`src/rtl/otter_branch_predictor.sv`:
```
// otter_branch_predictor: direct-mapped BTB with saturating direction counters and resolution statistics
module otter_branch_predictor #(
    parameter int ENTRIES = 16,
    parameter int TAG_W   = 8,
    parameter int CTR_W   = 2,
    parameter int CNT_W   = 16
) (
    input  logic             CLK,
    input  logic             RST,
    input  logic [31:0]      IF_PC,
    output logic             PRED_TAKEN,
    output logic [31:0]      PRED_TARGET,
    input  logic             UPD_VALID,
    input  logic             UPD_COND,
    input  logic [31:0]      UPD_PC,
    input  logic             UPD_TAKEN,
    input  logic [31:0]      UPD_TARGET,
    input  logic             UPD_PRED_TAKEN,
    input  logic [31:0]      UPD_PRED_TGT,
    output logic             MISPREDICT,
    output logic [31:0]      REDIRECT_PC,
    output logic [CNT_W-1:0] BR_CNT,
    output logic [CNT_W-1:0] MISS_CNT
);
    localparam int IDX_W = $clog2(ENTRIES);
    localparam logic [CTR_W-1:0] CTR_MAX = '1;
    localparam logic [CTR_W-1:0] CTR_WT  = CTR_W'(1 << (CTR_W - 1));
    localparam logic [CTR_W-1:0] CTR_WNT = CTR_W'((1 << (CTR_W - 1)) - 1);

    logic             valid_q [ENTRIES];
    logic [TAG_W-1:0] tag_q   [ENTRIES];
    logic [29:0]      tgt_q   [ENTRIES];
    logic [CTR_W-1:0] ctr_q   [ENTRIES];

    logic [IDX_W-1:0] if_idx, upd_idx;
    logic [TAG_W-1:0] if_tag, upd_tag;
    logic             if_hit, upd_hit, upd_write, tgt_write;
    logic [CTR_W-1:0] upd_ctr, ctr_nxt;

    assign if_idx  = IF_PC[IDX_W+1:2];
    assign if_tag  = IF_PC[IDX_W+TAG_W+1:IDX_W+2];
    assign upd_idx = UPD_PC[IDX_W+1:2];
    assign upd_tag = UPD_PC[IDX_W+TAG_W+1:IDX_W+2];

    assign if_hit      = valid_q[if_idx] && tag_q[if_idx] == if_tag;
    assign PRED_TAKEN  = if_hit && ctr_q[if_idx][CTR_W-1];
    assign PRED_TARGET = PRED_TAKEN ? {tgt_q[if_idx], 2'b00} : IF_PC + 32'd4;

    assign MISPREDICT  = UPD_VALID && (UPD_TAKEN != UPD_PRED_TAKEN || (UPD_TAKEN && UPD_TARGET != UPD_PRED_TGT));
    assign REDIRECT_PC = UPD_TAKEN ? UPD_TARGET : UPD_PC + 32'd4;

    assign upd_hit = valid_q[upd_idx] && tag_q[upd_idx] == upd_tag;
    assign upd_ctr = ctr_q[upd_idx];

    // Jumps pin the counter high; fresh conditional entries start weakly taken.
    always_comb begin
        ctr_nxt = !UPD_COND ? CTR_MAX :
                  !upd_hit  ? CTR_WT  :
                  UPD_TAKEN ? (upd_ctr == CTR_MAX ? upd_ctr : upd_ctr + 1'b1) :
                              (upd_ctr == '0 ? upd_ctr : upd_ctr - 1'b1);
    end

    assign upd_write = UPD_VALID && (upd_hit || UPD_TAKEN);
    assign tgt_write = UPD_TAKEN || !UPD_COND;

    always_ff @(posedge CLK) begin
        if (!RST) begin
            for (int i = 0; i < ENTRIES; i++) begin
                valid_q[i] <= 1'b0;
                ctr_q[i]   <= CTR_WNT;
            end
            BR_CNT   <= '0;
            MISS_CNT <= '0;
        end else begin
            if (upd_write) begin
                valid_q[upd_idx] <= 1'b1;
                tag_q[upd_idx]   <= upd_tag;
                ctr_q[upd_idx]   <= ctr_nxt;
                if (tgt_write) tgt_q[upd_idx] <= UPD_TARGET[31:2];
            end
            if (UPD_VALID && BR_CNT != '1) BR_CNT <= BR_CNT + 1'b1;
            if (MISPREDICT && MISS_CNT != '1) MISS_CNT <= MISS_CNT + 1'b1;
        end
    end
endmodule

```
`config.mk`:
```
export PLATFORM = ihp-sg13g2
export DESIGN_NAME = otter_branch_predictor
export DESIGN_NICKNAME = d
export VERILOG_FILES = /design/src/rtl/otter_branch_predictor.sv
export SDC_FILE = /design/constraint.sdc
export NUM_CORES = 1
export LEC_CHECK = 0
export BUFFER_PORTS_ARGS = -buffer_cell sg13g2_buf_2
export CORE_MARGIN = 20
export CORE_UTILIZATION = 55
export DETAILED_ROUTE_END_ITERATION = 7
export GPL_TIMING_DRIVEN = 0
export HOLD_SLACK_MARGIN = 0.15
export PLACE_DENSITY = 0.76
export SYNTH_ARGS = -nofsm -noshare
export SYNTH_HDL_FRONTEND = slang
export SYNTH_SLANG_ARGS = --single-unit
export TNS_END_PERCENT = 30
```
`constraint.sdc`:
```
create_clock -name CLK -period 4.52 [get_ports CLK]
set_input_delay 0.678 -clock CLK [delete_from_list [all_inputs] [get_ports CLK]]
set_output_delay 0.678 -clock CLK [all_outputs]
set_load 0.02 [all_outputs]
```
### Word-level counts from Yosys, hierarchy flattened

Memory sizes are Yosys's and may differ from the RTL's.
Index checks and enable logic that the tools add are counted.

* memories: 4
* input bits: 134
* output and inout bits: 98
* word-level logic and storage cells: 55
* register bits: 32
* RAM bits: 656

* reductions and logical operators: 15
* multiplexer cells: 21
* eq/ne operators: 7
* add/sub/neg operators: 6

Memories
* tgt_q: depth 16, bits a word 30, read ports 1, clocked after memory_dff 0, write ports 1, line 32 `logic [29:0] tgt_q [ENTRIES];`
* tag_q: depth 16, bits a word 8, read ports 2, clocked after memory_dff 0, write ports 1, line 31 `logic [TAG_W-1:0] tag_q [ENTRIES];`
* ctr_q: depth 16, bits a word 2, read ports 2, clocked after memory_dff 0, write ports 16, line 33 `logic [CTR_W-1:0] ctr_q [ENTRIES];`
* valid_q: depth 16, bits a word 1, read ports 2, clocked after memory_dff 0, write ports 16, line 30 `logic valid_q [ENTRIES];`

Operators with widths (count)
* $add A32 B3 Y32 const B: 2
* $mux W32: 2
* $add A16 B1 Y16 const B: 2
* $ne A16 B16 Y1 const B: 2
* $ne A32 B32 Y1: 1
* $eq A8 B8 Y1: 2
* $mux W2: 6
* $mux W1: 11
* $logic_and A1 B1 Y1: 8
* $mux W4: 2
* $logic_or A1 B1 Y1: 3
* $add A2 B1 Y2 const B: 1
* $eq A2 B2 Y1 const B: 1
* $logic_not A2 Y1: 1
* $reduce_or A2 Y1: 1
* $sub A2 B1 Y2 const B: 1
* $logic_not A1 Y1: 1
* $ne A1 B1 Y1: 1
* $reduce_or A1 Y1: 1

### Longest topological paths before layout

Gate-level depths: netlist (run 1).
An unclocked memory read counts as a cell.

* depth after elaboration: 10
* depth in mapped cells: 17

### Least setup slack after synthesis (run 1)

OpenSTA, ideal clock, no wires.

* path kind: input-to-output
* start: input port UPD_PC[3]
* end: output port REDIRECT_PC[31]
* arrival time: 2.430 ns
* stages on the path: 14
* data required time: 3.842 ns
* path slack: 1.412 ns
* path through: buf_16 -> buf_16 -> buf_16 -> and4_1 -> nand4_1 -> buf_2 -> nor4_2 -> nand4_1 -> buf_4 -> nor4_2 -> nand4_1 -> nor3_2 -> xnor2_1 -> o21ai_1

* word-level cells in the longest chain between the ends: 2

Ends and longest elaborated chain
* start: declaration: line 15 `input logic [31:0] UPD_PC,`
* $add A32 B3 Y32: line 50 `assign REDIRECT_PC = UPD_TAKEN ? UPD_TARGET : UPD_PC + 32'd4;`
* $mux W32: line 50
* end: declaration: line 21 `output logic [31:0] REDIRECT_PC,`

Every way passes these cells.

### Worst setup path in the final report (run 1)

* start: input port IF_PC[2]
* end: output port PRED_TARGET[6]

* word-level cells in the longest chain between the ends: 5
* elaborated cells between the ends (all ways): 9
* classes of those cells: add/sub (1); eq/ne (1); mux (1); reduce/logical (2); memory (4)

Ends and longest elaborated chain
* start: declaration: line 10 `input logic [31:0] IF_PC,`
* $mem_v2 Z16 W8
* $eq A8 B8 Y1: line 45 `assign if_hit = valid_q[if_idx] && tag_q[if_idx] == if_tag;`
* $logic_and A1 B1 Y1: line 45
* $logic_and A1 B1 Y1: line 46 `assign PRED_TAKEN = if_hit && ctr_q[if_idx][CTR_W-1];`
* $mux W32 *: line 47 `assign PRED_TARGET = PRED_TAKEN ? {tgt_q[if_idx], 2'b00} : IF_PC + 32'd4;`
* end: declaration: line 12 `output logic [31:0] PRED_TARGET,`

Every way passes the cells marked *; elsewhere a longest branch is shown, timed or not.

==> impl_summary.md, run 1 <==
Outcome
The flow ran to the end, but the final reports show violations. The checks that failed: max-fanout violations.

Timing
The count of final hold-check violations is 0. The worst relative slew slack is 0.7487. The minimum clock period is 4.397 ns. The fmax is 227.4 MHz. The measured slew at the worst slew-check pin is 0.6301 ns. Setup repair after global routing left no endpoint under its margin. The maximum clock skew at final layout is 0.008347 ns. The max-fanout violation count was 1. The number of failing setup endpoints in the final timing report is 0. The final worst hold slack is around 0.31 ns. The number of pins with negative max-slew slack in the final report is 0. In the finished design, the share of the clock period the worst path needs comes to 0.9728.

CTS
CTS saw 688 sinks. The clock insertion delay at the later pin of the skew report is around 0.35 ns. The maximum buffer depth of the clock tree is 3.

The number of clock buffers added by TritonCTS is between 100 and 150. The H-tree depth reported by CTS is 4. The number of hold buffers added after CTS was 0. TritonCTS built the clock tree. The tree is rooted in a sg13g2_buf_16.

After clock tree synthesis, the clock-pin slew on the worst setup and hold paths is approximately 0.02 ns.

Global routing
The global-route wire length before repair is 227.8 mm. The total grt overflow is 0. The initial antenna violation count is 0. The number of global-route vias before repair was 25724. Entering global routing, the biggest net connects 17 pins. The total routing resource utilization after global routing is 0.1402.

Setup path
STA classifies the critical path startpoint as an input port. The critical path in this run is classified as in2out. In this run the critical register-to-register path is launched from tag_q[1][4]$_DFFE_PP_. By instance count, the cell type seen most on the critical path is sg13g2_buf_2. Together, buffers and inverters on the worst path number 10.

The endpoint identified for the worst register-to-register timing path is tag_q[1][6]$_DFFE_PP_. The capture point of the worst path is PRED_TARGET[6]. The critical path goes through buf_2 > buf_2 > buf_2 > buf_2 > buf_1 > buf_2 > buf_1 > buf_2 > buf_2 > mux4_1 > mux4_1 > nor2_1 > a21oi_1 > buf_2.

For flop-to-flop paths, the worst setup slack is 1.23 ns. In this run the number of cells on the critical path is 14. On the worst path, the slowest cell contributes a delay of 0.34 ns.

STA classifies the critical path endpoint as a primary output. The worst register-to-register path has a depth of 17. The critical path starts at IF_PC[2].

The worst path required time is 3.84 ns. Among cell families on the critical path, the largest total delay comes from buffers and inverters. At the worst endpoint, the arrival time is 3.72 ns. The slowest cell on the critical path is sg13g2_buf_1. In this run the worst path has a maximum fanout of 8.

Finish
The number of antenna diodes is 0. The fill cell instance count of the final layout is about 4900. The cell area after layout is 77860 sq um. The ratio of cells with drive above 1 in the final layout is 0.1148.

The net count of the finished layout is 3873. The area growth from synthesis to layout is 20.78%.

Synthesis
The number of different library cells used by synthesis comes to 34. The fraction of synthesized area in multiplexers is 0.3290. The fraction of the yosys area taken by sequential cells is 0.5229. The Yosys warning count is 1. The synthesized area is 64460 sq um.

The post-synthesis area per instance is 25.37 sq um. Among all flip-flop cells after synthesis, the most frequent one is sg13g2_dfrbpq_1. After synthesis, the largest family of logic cells by area is multiplexers. After technology mapping, the gate count stands at 2541. The xor and xnor fraction of the mapped netlist area is 0.02927. The simple logic cell fraction of the synthesized area is 0.05134. The fraction of the mapped netlist area in compound gates came to 0.01703.

The number of storage elements in the synthesis netlist is 688.

Placed design
The count of buffers added on input and output ports is 178. Summing all placed instances gives a cell area of 72720 sq um. The wire-length estimate of the detail-placed layout is 129.4 mm.

Routability-driven placement finished with a final weighted congestion of 0.5773.

Floorplanning
Measured along the x axis, the die boundary spans about 380 um. The initial standard-cell utilization of the core is 0.5606. The die area is 146200 sq um. The well-tap cell count is 0.

The initialized floorplan defines 89 standard-cell rows. Measured along the y axis, the die boundary spans 382.3 um. Pin placement for this block handled 232 I/O pins.

The core footprint is 115000 sq um.

Route
The DRC violations left is 0. The detailed-router iteration count before antenna repair is 5. The total routed wirelength is 161.6 mm.

The routed length per instance is 43.13 um. Dividing the detail-routed via count by the number of cells gives 6.516. The routed layout has 24415 vias. The first routing iteration left ~1500 violations. The post-detailed-route count of antenna-violating nets is 0.

Power
The maximum vdd drop is 0.007382 V. For this design the static power due to leakage is between 2 and 3 uW. Power spread over the standard cell area amounts to 210.2 nW/um^2.

Job
The tool flagged a number of max-cap violations equal to 0.

Hold path
The min-delay analysis places its worst path in the category reg2reg.
[power breakdown]
group | total [uW] | switching (uW) | internal, uW
Clock | 5510 | 1880 | 3630
Sequential | 9370 | 264 | 9100
Combinational | 1490 | 660 | 824
Total | 16400 | 2810 | 13600
[sequential cells by signal, summed over array words and instances (netlist names)]
| register | cells |
|---|---|
| MISS_CNT | 16 |
| tag_q | 128 |
| tgt_q | 480 |
| BR_CNT | 16 |
| valid_q | 16 |
| ctr_q | 32 |
[cells in the mapped netlist, drive strengths merged (7+ instances only)]
| library cell | count | area share |
|---|---|---|
| nand2b | 24 | 0.0034 |
| and2 | 34 | 0.0048 |
| inv | 31 | 0.0026 |
| xor2 | 35 | 0.0079 |
| mux2 | 686 | 0.19 |
| a21o | 17 | 0.0033 |
| nor4 | 28 | 0.0059 |
| mux4 | 230 | 0.14 |
| a21oi | 38 | 0.0053 |
| buf | 303 | 0.048 |
| and4 | 7 | 0.0016 |
| o21ai | 50 | 0.0070 |
| nor2b | 9 | 0.0013 |
| nor3 | 29 | 0.0053 |
| xnor2 | 95 | 0.021 |
| dfrbpq | 688 | 0.52 |
| nand2 | 81 | 0.0091 |
| nand4 | 31 | 0.0052 |
| nor2 | 74 | 0.0084 |
| nand3 | 38 | 0.0053 |
[routing by layer]
layer   global-route usage  wire, um
Metal4            0.009276      7783
Metal3              0.2318     73940
Metal5           0.0002766       251
Metal2              0.3294     79620
[metrics by stage]
step	worst slack (ns)	instances	util	power (uW)	setup TNS [ns]
after detailed placement	-0.2768	3634	0.6324	10870	-4.359
after floorplan	1.412	3228	-	10380	0
final	0.1231	3747	0.6772	16360	0
after global placement	0.4037	3406	0.6181	10740	0
after global routing	0.03734	3747	0.6772	16680	0
after CTS	0.004427	3747	0.6771	16300	0
[worst min-delay path by stage]
| stage | startpoint | to | depth (start not counted) |
|---|---|---|---|
| 6_report | tgt_q[5][29]$_DFFE_PP_ | tgt_q[5][29]$_DFFE_PP_ | 1 |
| 5_1_grt | tgt_q[2][0]$_DFFE_PP_ | tgt_q[2][0]$_DFFE_PP_ | 1 |
| 4_1_cts | tgt_q[6][27]$_DFFE_PP_ | tgt_q[6][27]$_DFFE_PP_ | 1 |
| 3_5_place_dp | MISS_CNT[7]$_SDFFE_PN0P_ | MISS_CNT[7]$_SDFFE_PN0P_ | 2 |
| 3_3_place_gp | MISS_CNT[7]$_SDFFE_PN0P_ | MISS_CNT[7]$_SDFFE_PN0P_ | 2 |
| 2_1_floorplan | valid_q[3]$_DFF_P_ | valid_q[3]$_DFF_P_ | 2 |
[cells in the final DEF (no fill, tap or decap), drive strengths merged, types with 28 or more instances in the layout]
| cell type | synthesis | layout |
|---|---|---|
| mux4 | 230 | 230 |
| dfrbpq | 688 | 688 |
| nand2 | 81 | 81 |
| o21ai | 50 | 50 |
| tiehi | 1 | 688 |
| inv | 31 | 31 |
| nor3 | 29 | 29 |
| xor2 | 35 | 35 |
| nand3 | 38 | 38 |
| nor2 | 74 | 74 |
| mux2 | 686 | 686 |
| a21oi | 38 | 38 |
| nand4 | 31 | 31 |
| buf | 303 | 822 |
| xnor2 | 95 | 95 |
| and2 | 34 | 34 |
| nor4 | 28 | 28 |
[logic make-up after synthesis]
family,Yosys count
XOR/XNOR,130
flip-flops,688
buffers and inverters,334
other,1
multiplexers,916
AO/OA/AOI/OAI,111
AND/OR/NAND/NOR,361
[cell type report]
class,instances,area (sq um),area share
Multi-Input combinational cell,1518,27500,0.3533
Buffer,303,3074,0.03948
Tie cell,688,4993,0.06413
Sequential cell,688,33700,0.4329
Clock buffer,113,5126,0.06584
Timing Repair Buffer,406,3284,0.04218
Inverter,31,170.6,0.002191
[repair_timing]
action | in CTS | in global routing
setup endpoints to repair | 17 | 12
setup buffers | 0 | 0
resized for setup | 3 | 5
No activity file was read; power rests on OpenSTA's default activity.
==> run 2: changes to the inputs <==
BUFFER_PORTS_ARGS = -buffer_cell sg13g2_buf_4   (was -buffer_cell sg13g2_buf_2)
==> run 2 against run 1 <==
  * The flow still finishes with violations (max-fanout violations)
  * Routed wire length down 0.15%
  * Register-to-register slack gained 0.06 ns
  * Core utilization up 0.84 points
  * Design area grew 1.2%
  * Clock power hardly changed
  * Maximum frequency increased by 0.62%
  * Largest power group unchanged
  * Highest routed layer unchanged
==> impl_summary.md, run 2 (synthesis gave the netlist of run 1 again) <==
Finish
The ratio of cells with drive above 1 in the final layout came to 0.1142 (-0.0005338). The library cells used most frequently in the layout, excluding fill and tap cells, are 688 x sg13g2_dfrbpq_1, 688 x sg13g2_tiehi, 686 x sg13g2_mux2_1. In the final layout, the registers with the most flip-flops are tgt_q (480), tag_q (128), ctr_q (32). The layout overhead on the synthesized area is 22.28%. The register with the highest flop count is tgt_q. The flip-flop count of the largest register after layout is 480 (unchanged).

The fill cell instance count of the final layout is 4829 (-1.6%). The number of antenna diodes is 0 (unchanged). The cell area after layout is 78820 sq um (+1.2%). The final cell count without fillers was 3747 (unchanged).

The net count of the finished layout is 3873 (unchanged).

Outcome
The flow ran to the end, but the final reports show violations. The checks that failed: max-fanout violations.

Power
The areal power density over the cells is 207.8 nW/um^2 (-1.1%). The leakage power of the design was 2.862 uW (-0.97%). The maximum vdd drop came to 0.003180 V (-57%).

CTS
The total clock sinks is 688 (unchanged). The clock insertion delay at the later pin of the skew report is 0.35 ns (about the same). The post-CTS setup buffer count was 0 (unchanged). The clock root buffer master is sg13g2_buf_16. TritonCTS built the clock tree. The maximum buffer depth of the clock tree is 3 (unchanged).

The number of buffers created by CTS is 103 (unchanged). The H-tree depth reported by CTS is 4 (unchanged). The clock-pin slew on the worst setup and hold paths is 0.02 ns (about the same).

Global routing
The global-route wire length before repair came to 227.1 mm (-0.28%). The largest net degree at the start of global routing came to 17 (unchanged). The initial antenna violation count is 0 (unchanged). The total grt overflow is 0 (unchanged). The number of global-route vias before repair is 25721 (-0.012%).

The total routing resource utilization after global routing was 0.1401 (about the same).

Setup path
The worst setup path is of the in2out kind. The type of element launching the critical path is an input port. The critical path data arrival time is 3.69 ns (-0.03 ns). The worst path required time is 3.84 ns (about the same). The largest fanout on the critical path was 8 (unchanged). STA classifies the critical path endpoint as a primary output.

Floorplanning
The placement row count is 89 (unchanged). The vertical die dimension was 382.3 um (unchanged). The die area is 146200 sq um (unchanged).

The die width is 382.3 um (unchanged). The core footprint is 115000 sq um (unchanged). The well-tap cell count came to 0 (unchanged). The number of I/O pins is 232 (unchanged). The initial standard-cell utilization of the core came to 0.5606 (unchanged).

Route
The detailed-router iteration count before antenna repair is 5 (unchanged). The length of routed Metal4 wiring is 8.530 mm (+9.6%). The total routed wirelength is 161.3 mm (-0.15%). The number of violations reported at the end of detailed-routing iteration 0 was 1578 (+6.3%). The via total after detailed routing is 24367 (-0.20%). The length of routed Metal3 wiring is 72.67 mm (-1.7%). The DRC violations left is 0 (unchanged). The routed length per instance is 43.06 um (-0.15%). The post-detailed-route count of antenna-violating nets is 0 (unchanged). The detailed-route vias per instance is 6.503 (-0.20%). The length of routed wiring on Metal2 is 79.01 mm (-0.76%).

Timing
The final worst hold slack was 0.3143 ns (+0.0004360 ns). The maximum clock skew at final layout is 0.01112 ns (+0.002777 ns). The minimum clock period is 4.370 ns (-0.02703 ns).

Setup repair after global routing left no endpoint under its margin. The number of failing setup endpoints in the final timing report is 0 (unchanged). The final clock period utilization by the worst path is 0.9668 (-0.005980). The number of pins with negative max-slew slack in the final report is 0 (unchanged).

The worst relative slew slack was 0.7576 (+0.008941). The max-fanout violation count is 1 (unchanged). The fmax is 228.8 MHz (+0.62%).

The count of final hold-check violations is 0 (unchanged). The measured slew at the worst slew-check pin is 0.6077 ns (-0.02242 ns).

Placed design
The number of placed cells counting well taps is 3634 (unchanged). The routability congestion estimate from global placement is 0.5768 (about the same). The number of input and output port buffers inserted is 178 (unchanged). The post-detailed-placement half-perimeter wirelength is 129.3 mm (about the same). The post-placement cell area is 73680 sq um (+1.3%).

Hold path
The min-delay analysis places its worst path in the category reg2reg.

Job
The number of max-cap violations is 0 (unchanged).
run 2: cell type report:
type | count | area, sq um | share of cell area
Tie cell | 688 | 4993 | 0.06335
Clock buffer | 113 | 5126 | 0.06503
Inverter | 31 | 170.6 | 0.002164
Buffer | 303 | 3074 | 0.03899
Sequential cell | 688 | 33700 | 0.4276
Timing Repair Buffer | 406 | 4249 | 0.05391
Multi-Input combinational cell | 1518 | 27500 | 0.3489
run 2: path summary, 6_finish.rpt:
path,from,to,slack (ns),depth (start not counted)
setup / recovery,IF_PC[2],PRED_TARGET[20],0.15,13
setup reg to reg,tag_q[1][4]$_DFFE_PP_,tag_q[2][0]$_DFFE_PP_,1.29,17
hold / removal,tgt_q[10][14]$_DFFE_PP_,tgt_q[10][14]$_DFFE_PP_,0.31,1
hold reg to reg,tgt_q[10][14]$_DFFE_PP_,tgt_q[10][14]$_DFFE_PP_,0.31,1
run 2: power breakdown:
group	internal, uW	switching [uW]	total (uW)
logic	856	656	1510
clock network	3630	1870	5500
registers	9100	262	9370
total	13600	2790	16400
run 2: per-stage QoR:
step                      worst slack, ns    util  TNS [ns]  power (uW)
after global routing              0.01526  0.6856         0       16710
final                              0.1501  0.6856         0       16380
after floorplan                     1.412       -         0       10380
after detailed placement          -0.2589  0.6409    -3.289       10900
after CTS                        0.008270  0.6855         0       16340
after global placement             0.4063  0.6265         0       10780
run 2: worst max-delay path, cell delays in order:
cell,delay (ns)
sg13g2_buf_2,0.13
sg13g2_buf_2,0.17
sg13g2_buf_2,0.25
sg13g2_buf_2,0.18
sg13g2_buf_1,0.23
sg13g2_buf_2,0.14
sg13g2_buf_1,0.35
sg13g2_buf_2,0.28
sg13g2_buf_1,0.41
sg13g2_mux4_1,0.35
sg13g2_mux4_1,0.25
sg13g2_mux2_1,0.15
sg13g2_buf_4,0.09
run 2: routing by layer:
metal,vias to the layer above,GRT usage,share of wire
Metal5,-,0.003319,0.0070
Metal4,36,0.01333,0.053
Metal3,798,0.2271,0.45
Metal1,11748,-,-
Metal2,11785,0.3270,0.49
run 2: repair_timing:
item / CTS / global route
hold buffers: 0 / 0
endpoints found under the setup margin: 13 / 11
gates resized for setup: 3 / 3
